$ cat src/rtl/time_display_scan.sv
// Multiplexed 4-digit 7-segment scanner with per-frame snapshot, leading-zero blanking and error dash.
// Optional blink gating of Dig_En (driven by Wink) is built only when DISPLAY_BLINK_EN is defined.
module time_display_scan #(
  parameter int SCAN_DIV  = 1000,
  parameter int BLINK_DIV = 256
) (
  input  logic       Clk,
  input  logic       Rst,
  input  logic [3:0] A_Time_L,
  input  logic [3:0] A_Time_H,
  input  logic [3:0] B_Time_L,
  input  logic [3:0] B_Time_H,
  input  logic       A_Light,
  input  logic       B_Light,
  input  logic       Wink,
  output logic [6:0] Seg,
  output logic       Dp,
  output logic [3:0] Dig_En,
  output logic       Frame_Start,
  output logic       Bcd_Err
);

  localparam int PS_W = (SCAN_DIV > 1) ? $clog2(SCAN_DIV) : 1;
  localparam logic [PS_W-1:0] PS_LAST = PS_W'(SCAN_DIV - 1);

  function automatic logic [6:0] seg_decode(input logic [3:0] code);
    logic [6:0] seg;
    case (code)
      4'h0: seg = 7'h3F;
      4'h1: seg = 7'h06;
      4'h2: seg = 7'h5B;
      4'h3: seg = 7'h4F;
      4'h4: seg = 7'h66;
      4'h5: seg = 7'h6D;
      4'h6: seg = 7'h7D;
      4'h7: seg = 7'h07;
      4'h8: seg = 7'h7F;
      4'h9: seg = 7'h6F;
      4'hA, 4'hB, 4'hC, 4'hD, 4'hE: seg = 7'h40;
      default: seg = 7'h00;
    endcase
    return seg;
  endfunction

  function automatic logic is_bcd_err(input logic [3:0] code);
    return (code >= 4'hA) && (code <= 4'hE);
  endfunction

  logic [PS_W-1:0] prescale;
  logic [1:0]      slot;
  logic            load_pending;
  logic [17:0]     shadow_p0;
  logic            tick;
  logic            load;
  logic            vld_p0;
  logic            blink_on;

  assign tick   = (prescale == PS_LAST);
  assign load   = load_pending | (tick & (slot == 2'd3));
  assign vld_p0 = ~load_pending;

  // Stage 0: scan timing and frame snapshot
  always_ff @(posedge Clk or negedge Rst) begin
    if (!Rst) begin
      prescale     <= '0;
      slot         <= 2'd0;
      load_pending <= 1'b1;
      shadow_p0    <= '0;
    end else begin
      prescale <= tick ? '0 : prescale + 1'b1;
      if (tick) slot <= slot + 2'd1;
      if (load) begin
        shadow_p0    <= {B_Time_H, B_Time_L, A_Time_H, A_Time_L, B_Light, A_Light};
        load_pending <= 1'b0;
      end
    end
  end

  logic [3:0] code_p0;
  logic [6:0] seg_p0;
  logic       dp_p0;
  logic       err_p0;
  logic [3:0] dig_p0;

  always_comb begin
    code_p0 = shadow_p0[5:2];
    case (slot)
      2'd1:    code_p0 = shadow_p0[9:6];
      2'd2:    code_p0 = shadow_p0[13:10];
      2'd3:    code_p0 = shadow_p0[17:14];
      default: code_p0 = shadow_p0[5:2];
    endcase
    // Odd slots are tens digits: a zero there is a leading zero and stays dark.
    seg_p0 = (slot[0] && (code_p0 == 4'h0)) ? 7'h00 : seg_decode(code_p0);
    err_p0 = is_bcd_err(code_p0);
    dp_p0  = slot[1] ? shadow_p0[1] : shadow_p0[0];
    dig_p0 = 4'b0001 << slot;
  end

`ifdef DISPLAY_BLINK_EN
  localparam int FC_W = $clog2(BLINK_DIV + 1);
  localparam logic [FC_W-1:0] FC_LAST = FC_W'(BLINK_DIV - 1);

  logic [FC_W-1:0] frame_cnt;
  logic            phase;

  always_ff @(posedge Clk or negedge Rst) begin
    if (!Rst) begin
      frame_cnt <= '0;
      phase     <= 1'b1;
    end else if (!Wink) begin
      frame_cnt <= '0;
      phase     <= 1'b1;
    end else if (load) begin
      if (frame_cnt == FC_LAST) begin
        frame_cnt <= '0;
        phase     <= ~phase;
      end else begin
        frame_cnt <= frame_cnt + 1'b1;
      end
    end
  end

  // Live Wink lets a cleared request re-enable the digits on the very next edge.
  assign blink_on = ~Wink | phase;
`else
  logic unused_blink;
  assign unused_blink = Wink ^ (BLINK_DIV < 1);
  assign blink_on     = 1'b1;
`endif

  logic [6:0] seg_p1;
  logic       dp_p1;
  logic [3:0] dig_p1;
  logic       fs_p1;
  logic       err_p1;

  // Stage 1: registered display outputs
  always_ff @(posedge Clk or negedge Rst) begin
    if (!Rst) begin
      seg_p1 <= '0;
      dp_p1  <= 1'b0;
      dig_p1 <= '0;
      fs_p1  <= 1'b0;
      err_p1 <= 1'b0;
    end else begin
      seg_p1 <= vld_p0 ? seg_p0 : 7'h00;
      dp_p1  <= vld_p0 & dp_p0;
      dig_p1 <= vld_p0 ? (dig_p0 & {4{blink_on}}) : 4'b0000;
      err_p1 <= vld_p0 & err_p0;
      fs_p1  <= load;
    end
  end

  assign Seg         = seg_p1;
  assign Dp          = dp_p1;
  assign Dig_En      = dig_p1;
  assign Frame_Start = fs_p1;
  assign Bcd_Err     = err_p1;

endmodule
$ cat config.mk
export PLATFORM = ihp-sg13g2
export DESIGN_NAME = time_display_scan
export DESIGN_NICKNAME = d
export VERILOG_FILES = /design/src/rtl/time_display_scan.sv
export SDC_FILE = /design/constraint.sdc
export NUM_CORES = 1
export LEC_CHECK = 0
export BUFFER_PORTS_ARGS = -buffer_cell sg13g2_buf_1
export CAP_MARGIN = 20
export CORE_MARGIN = 17
export CORE_UTILIZATION = 54
export CTS_CLUSTER_DIAMETER = 120
export CTS_CLUSTER_SIZE = 6
export DETAILED_ROUTE_END_ITERATION = 6
export PLACE_DENSITY = 0.86
export SLEW_MARGIN = 20
export SYNTH_ARGS = -nofsm -noshare
export SYNTH_HDL_FRONTEND = slang
export SYNTH_SLANG_ARGS = --single-unit
export TNS_END_PERCENT = 10
$ cat constraint.sdc
create_clock -name Clk -period 3.6 [get_ports Clk]
set_input_delay 0.36 -clock Clk [delete_from_list [all_inputs] [get_ports Clk]]
set_output_delay 0.36 -clock Clk [all_outputs]
set_load 0.01 [all_outputs]
==> results_dict.tcl, run 1 <==
set metrics [dict create \
    seq_area_frac_synth 0.621 \
    grt_pass1_vias 1291 \
    htree_levels 3 \
    maxSlewHeadroom 0.900 \
    syn2layout_area_growth_pct 10.6 \
    skew_ps 6.28 \
    antenna_found_initial 0 \
    r2r_cells 6 \
    cts_root_buf "buf_4" \
    grt_start_max_net_pins 9 \
    synth_cell_types 26 \
    end_kind "flip-flop" \
    routed-wl-metal3_um 2280 \
    p_leak_nw 158 \
    vias_per_cell 6.06 \
    track_usage 0.0570 \
    crit_fanout 7 \
    gp_congestion 0.491 \
    cts_tree "built" \
    grt_overflow 0 \
    synthesis.nets 174 \
    vias 1236 \
    vdd_drop_max_uv 2410 \
    initial_core_util 0.583 \
    synth_xor_area_frac 0.0490 \
    hp-start "prescale[1]" \
    total_power_mw 0.972 \
    drv_fanout 0 \
    arrival_ps 1560 \
    yosys.area.top_type "dfrbpq_1" \
    tightestPinTransition_ps 251 \
    synth_area_leaders "dfrbpq_1 62%, mux2_1 11%, mux4_1 3.2%" \
    diodes 0 \
    num_io_pins 35 \
    place_hpwl_um 4040 \
    period_share 0.404 \
    postCtsResizedCells 0 \
    antenna_left 0 \
    cts_setup_buffers 0 \
    wl_metal2_um 2700 \
    fin_nets 224 \
    grt_pass1_wl_um 8140 \
    first_pass_iters 4 \
    die-area_sq_um 13300 \
    status "completed" \
    layout-drive-gt1-share 0.0490 \
    synth-simple-area-share 0.130 \
    drt_iter0_markers 89 \
    wl_um 5040 \
    crit_type "reg2reg" \
    max_cap_violations 0 \
    clk_latency_ps 220 \
    clockBufferDepth 2 \
    fillers 287 \
    synth_top_area_frac 0.621 \
    synth.mux.area_fraction 0.139 \
    p_per_area_nw_per_um2 248 \
    fp.dieH_um 115 \
    startpoint "prescale[0]" \
    final_max_slew_viol_count 0 \
    syn_area_sq_um 3550 \
    tap_cells 0 \
    whs_path_depth 1 \
    max_freq_mhz 688 \
    routed-wl-metal4_um 51 \
    cts_buffers 9 \
    io_buffers 33 \
    die_x_um 115 \
    hold_violations 0 \
    syn_inst 153 \
    core_area_sq_um 6100 \
    synth_comb_area_leader "multiplexers" \
    cp.required_ps 3700 \
    yosys_register_bits 45 \
    cts_hold_buffers 0 \
    min_period_ps 1450 \
    hold_path_class "reg2reg" \
    synth_compound_area_frac 0.0255 \
    startpoint_type "flip-flop" \
    ys_warn_count 1 \
    synth.avg_cell_area_sq_um 23.2 \
    cts_num_sinks 45 \
    r2r_start "prescale[0]" \
    wire_per_inst_um 24.7 \
    rsz0062_at_grt "no" \
    drcViolationCount 0 \
    path_clk_slew_ps 40 \
    dpl_cell_area_sq_um 3780 \
    postLayoutCellArea_sq_um 3930 \
    tns_ps 0 \
    row_count 20 \
    setup_viol 0 \
]
## kinds of logic after synthesis
family	after synthesis
multiplexers	24
AND/OR/NAND/NOR	52
buffers and inverters	10
XOR/XNOR	12
AO/OA/AOI/OAI	9
flip-flops	45
other	1
## routing by layer
metal / track usage / share of wire
Metal2: 0.144 / 0.54
Metal3: 0.0900 / 0.45
Metal4: 0 / 0.010
Metal5: 0 / 0
## power breakdown
group | switching, mW | internal (mW) | total, mW
Clock | 0.105 | 0.0943 | 0.200
Combinational | 0.0324 | 0.0316 | 0.0640
Sequential | 0.00921 | 0.700 | 0.709
Total | 0.147 | 0.826 | 0.972
## final timing paths
| path | slack (ps) | end |
|---|---|---|
| max | 2150 | shadow_p0[5] |
| min in group asynchronous | 400 | Frame_Start |
| min reg2reg | 300 | prescale[1] |
| max in group asynchronous | 2700 | prescale[9] |
| min | 300 | prescale[1] |
| max reg2reg | 2150 | shadow_p0[5] |
## worst max-delay path, cell delays in order, from the launching register on
cell and delay [ps]:
dfrbpq_1 230, nand3_1 170, nor4_2 200, nand3_1 120
nand2_1 180, buf_1 230, mux2_1 210
## placed cells by master (no fill, tap or decap)
| master | n |
|---|---|
| dfrbpq_1 | 45 |
| buf_1 | 45 |
| mux2_1 | 21 |
| nor2_1 | 13 |
| nand2_1 | 12 |
| buf_4 | 9 |
| inv_1 | 7 |
| nand3_1 | 7 |
| xnor2_1 | 7 |
| nand2b_1 | 5 |
| a21oi_1 | 5 |
| xor2_1 | 5 |
| nor3_1 | 4 |
| and3_1 | 3 |
| mux4_1 | 3 |
| nor2b_1 | 3 |
| o21ai_1 | 2 |
| or2_1 | 1 |
| or3_1 | 1 |
| a21o_1 | 1 |
| a221oi_1 | 1 |
| nand4_1 | 1 |
| nor4_2 | 1 |
| and4_1 | 1 |
| tiehi | 1 |
## sequential cells by signal, summed over array words and instances, names as in the netlist
name / flops
prescale: 10
Seg: 7
Dp: 1
Dig_En: 4
Bcd_Err: 1
slot: 2
Frame_Start: 1
load_pending: 1
shadow_p0: 18
## stage by stage
stage	worst slack [ps]	hold slack [ps]	util	cells
after floorplan	2310	268	-	153
after global placement	2200	280	0.620	192
after detailed placement	2150	286	0.620	192
after CTS	2130	299	0.644	204
after global routing	2010	300	0.644	204
final	2150	297	0.644	204
## final cells by class
type                            instances  area, sq um  share of cell area
Clock buffer                            9          131              0.0333
Clock inverter                          3         16.3             0.00416
Inverter                                4         21.8             0.00554
Multi-Input combinational cell         97         1220               0.311
Sequential cell                        45         2200               0.561
Tie cell                                1         7.26             0.00185
Timing Repair Buffer                   45          327              0.0831
## synth_stat cells
| cell | number |
|---|---|
| nor3_1 | 4 |
| nand2b_1 | 5 |
| nand2_1 | 12 |
| nor4_2 | 1 |
| a21oi_1 | 5 |
| or3_1 | 1 |
| nand3_1 | 7 |
| tiehi | 1 |
| mux4_1 | 3 |
| buf_1 | 4 |
| xnor2_1 | 7 |
| inv_1 | 4 |
| a221oi_1 | 1 |
| buf_16 | 1 |
| nor2b_1 | 3 |
| and3_1 | 3 |
| nand4_1 | 1 |
| buf_8 | 1 |
| dfrbpq_1 | 45 |
| mux2_1 | 21 |
| or2_1 | 1 |
| and4_1 | 1 |
| o21ai_1 | 2 |
| nor2_1 | 13 |
| xor2_1 | 5 |
| a21o_1 | 1 |
Note: power is estimated with default switching activity, not from simulation.
==> run 2, diff against run 1 <==
--- a/config.mk
+++ b/config.mk
@@ -8,11 +8,11 @@
 export BUFFER_PORTS_ARGS = -buffer_cell sg13g2_buf_1
 export CAP_MARGIN = 20
 export CORE_MARGIN = 17
-export CORE_UTILIZATION = 54
+export CORE_UTILIZATION = 50
 export CTS_CLUSTER_DIAMETER = 120
 export CTS_CLUSTER_SIZE = 6
 export DETAILED_ROUTE_END_ITERATION = 6
-export PLACE_DENSITY = 0.86
+export PLACE_DENSITY = 0.84
 export SLEW_MARGIN = 20
 export SYNTH_ARGS = -nofsm -noshare
 export SYNTH_HDL_FRONTEND = slang
==> constraint.sdc (replaced) <==
create_clock -name Clk -period 1.23 [get_ports Clk]
set_input_delay 0.123 -clock Clk [delete_from_list [all_inputs] [get_ports Clk]]
set_output_delay 0.123 -clock Clk [all_outputs]
set_load 0.01 [all_outputs]
==> run 2 against run 1 <==
Compared with the run above: routed wire length down 4.2%; register-to-register slack worse by 2100 ps; die area up 5.6%; sequential cell count unchanged; combinational power rose to 3.2 times the previous value; via count down 0.65%; maximum frequency up 24%; cell area up 4.9%; clock power rose to 3.1 times the previous value; largest cell class unchanged.
==> results_dict.tcl, run 2 (synthesis gave the netlist of run 1 again) <==
set metrics [dict create \
    status "completed" \
    skew_ps 6.66 \
    crit_fanout 8 \
    total_power_mw 2.90 \
    final_cell_mix "54 x buf_1, 40 x dfrbpq_1, 21 x mux2_1" \
    crit_type "reg2reg" \
    rsz0062_at_grt "yes" \
    io_buffers 33 \
    crit_buf_inv 2 \
    num_io_pins 35 \
    tightestPinTransition_ps 205 \
    place_hpwl_um 3930 \
    grt_overflow 0 \
    drt_iter0_markers 29 \
    final_common_cell "buf_1" \
    track_usage 0.0508 \
    cts_hold_buffers 0 \
    arrival_ps 1270 \
    clockBufferDepth 2 \
    cts_tree "built" \
    htree_levels 3 \
    maxSlewHeadroom 0.918 \
    initial_core_util 0.533 \
    p_per_area_nw_per_um2 703 \
    vias 1228 \
    period_share 0.952 \
    path_clk_slew_ps 50 \
    cts_root_buf "buf_4" \
    hold_violations 0 \
    max_freq_mhz 854 \
    cts_buffers 9 \
    vdd_drop_max_uv 6150 \
    drcViolationCount 0 \
    fp.dieH_um 118 \
    wire_per_inst_um 21.7 \
    wl_um 4830 \
    drv_fanout 0 \
    final_max_slew_viol_count 0 \
    layout-drive-gt1-share 0.113 \
    path_delay_family "multiplexers" \
    routed-wl-metal3_um 2190 \
    die-area_sq_um 14000 \
    cts_num_sinks 45 \
    tap_cells 0 \
    first_pass_iters 3 \
    max_stage_delay_ps 230 \
    p_seq_frac 0.716 \
    combPwrFrac 0.070 \
    startpoint_type "flip-flop" \
    dpl_cell_area_sq_um 3920 \
    grt_pass1_wl_um 7850 \
    clkPwrFrac 0.215 \
    crit_path_cell_trace "buf_4, mux2_1, mux2_1, buf_1, nand2_1, a21oi_1, nor2_1" \
    gp_congestion 0.499 \
    antenna_found_initial 0 \
    hold_path_class "in2reg" \
    clk_latency_ps 220 \
    largest_register_ffs 18 \
    setup_viol 0 \
    row_count 21 \
    max_cap_violations 0 \
    fin_nets 238 \
    crit_slowest_cell "dfrbpq_1" \
    p_sw_frac 0.149 \
    diodes 0 \
    antenna_left 0 \
    end_kind "flip-flop" \
    power_switching_mw 0.432 \
    vias_per_cell 5.53 \
    die_x_um 118 \
    cpMostUsedCell "mux2_1" \
    routed-wl-metal4_um 54 \
    p_leak_nw 180 \
    postLayoutCellArea_sq_um 4120 \
    final_util 0.618 \
    intPower_mw 2.47 \
    top_layer_used "Metal4" \
    core_area_sq_um 6670 \
    holdWs_ps 81.3 \
    largest-register "shadow_p0" \
    grt_start_max_net_pins 9 \
    syn2layout_area_growth_pct 16.0 \
    cp.required_ps 1330 \
    min_period_ps 1170 \
    wl_metal2_um 2580 \
    grt_pass1_vias 1287 \
]
## run 2: path summary, 6_finish.rpt
path	startpoint	to	slack [ps]	cells past startpoint
max	slot[1]	Seg[5]	60	7
min	B_Time_L[0]	shadow_p0[10]	80	2
max reg2reg	slot[1]	Seg[5]	60	7
min reg2reg	prescale[0]	prescale[0]	280	1
max in group asynchronous	Rst	prescale[1]	720	3
min in group asynchronous	Rst	Frame_Start	190	1
## run 2: cell type report
type | instances | area, sq um
Inverter | 4 | 21.8
Timing Repair Buffer | 59 | 479
Clock inverter | 3 | 16.3
Multi-Input combinational cell | 97 | 1220
Sequential cell | 45 | 2210
Clock buffer | 13 | 160
Tie cell | 1 | 7.26
Fill cell | 338 | 2550
## run 2: timing repair
| item | in CTS | in global routing |
|---|---|---|
| endpoints found under the setup margin | 0 | 19 |
| resized for setup | 0 | 7 |
| setup buffers | 0 | 1 |
| endpoints found under the hold margin | 0 | 0 |
## run 2: per-layer routing
layer   up-vias  GRT usage
Metal5        -          0
Metal4        0          0
Metal3        8     0.0835
Metal2      526      0.125
Metal1      694          -
## run 2: power by group through the flow
stage          Clock, mW  Combinational, mW  Sequential (mW)
2_1_floorplan          0              0.119             2.10
3_3_place_gp           0              0.195             2.10
3_5_place_dp           0              0.202             2.10
4_1_cts            0.641              0.203             2.08
5_1_grt            0.700              0.222             2.08
6_report           0.622              0.202             2.08
## run 2: worst reg2reg max path, delay by kind of cell (launching register included)
kind | cells | stage delay, ps
flip-flops | 1 | 230
multiplexers | 2 | 390
buffers and inverters | 2 | 250
AO/OA/AOI/OAI | 1 | 70
AND/OR/NAND/NOR | 2 | 100
## run 2: through the flow
| step | TNS [ps] | worst slack, ps | instances |
|---|---|---|---|
| final | 0 | 58.6 | 222 |
| after global routing | -302 | -37.0 | 222 |
| after CTS | 0 | 18.8 | 221 |
| after detailed placement | 0 | 31.5 | 205 |
| after global placement | 0 | 75.6 | 205 |
| after floorplan | -206 | -22.9 | 153 |
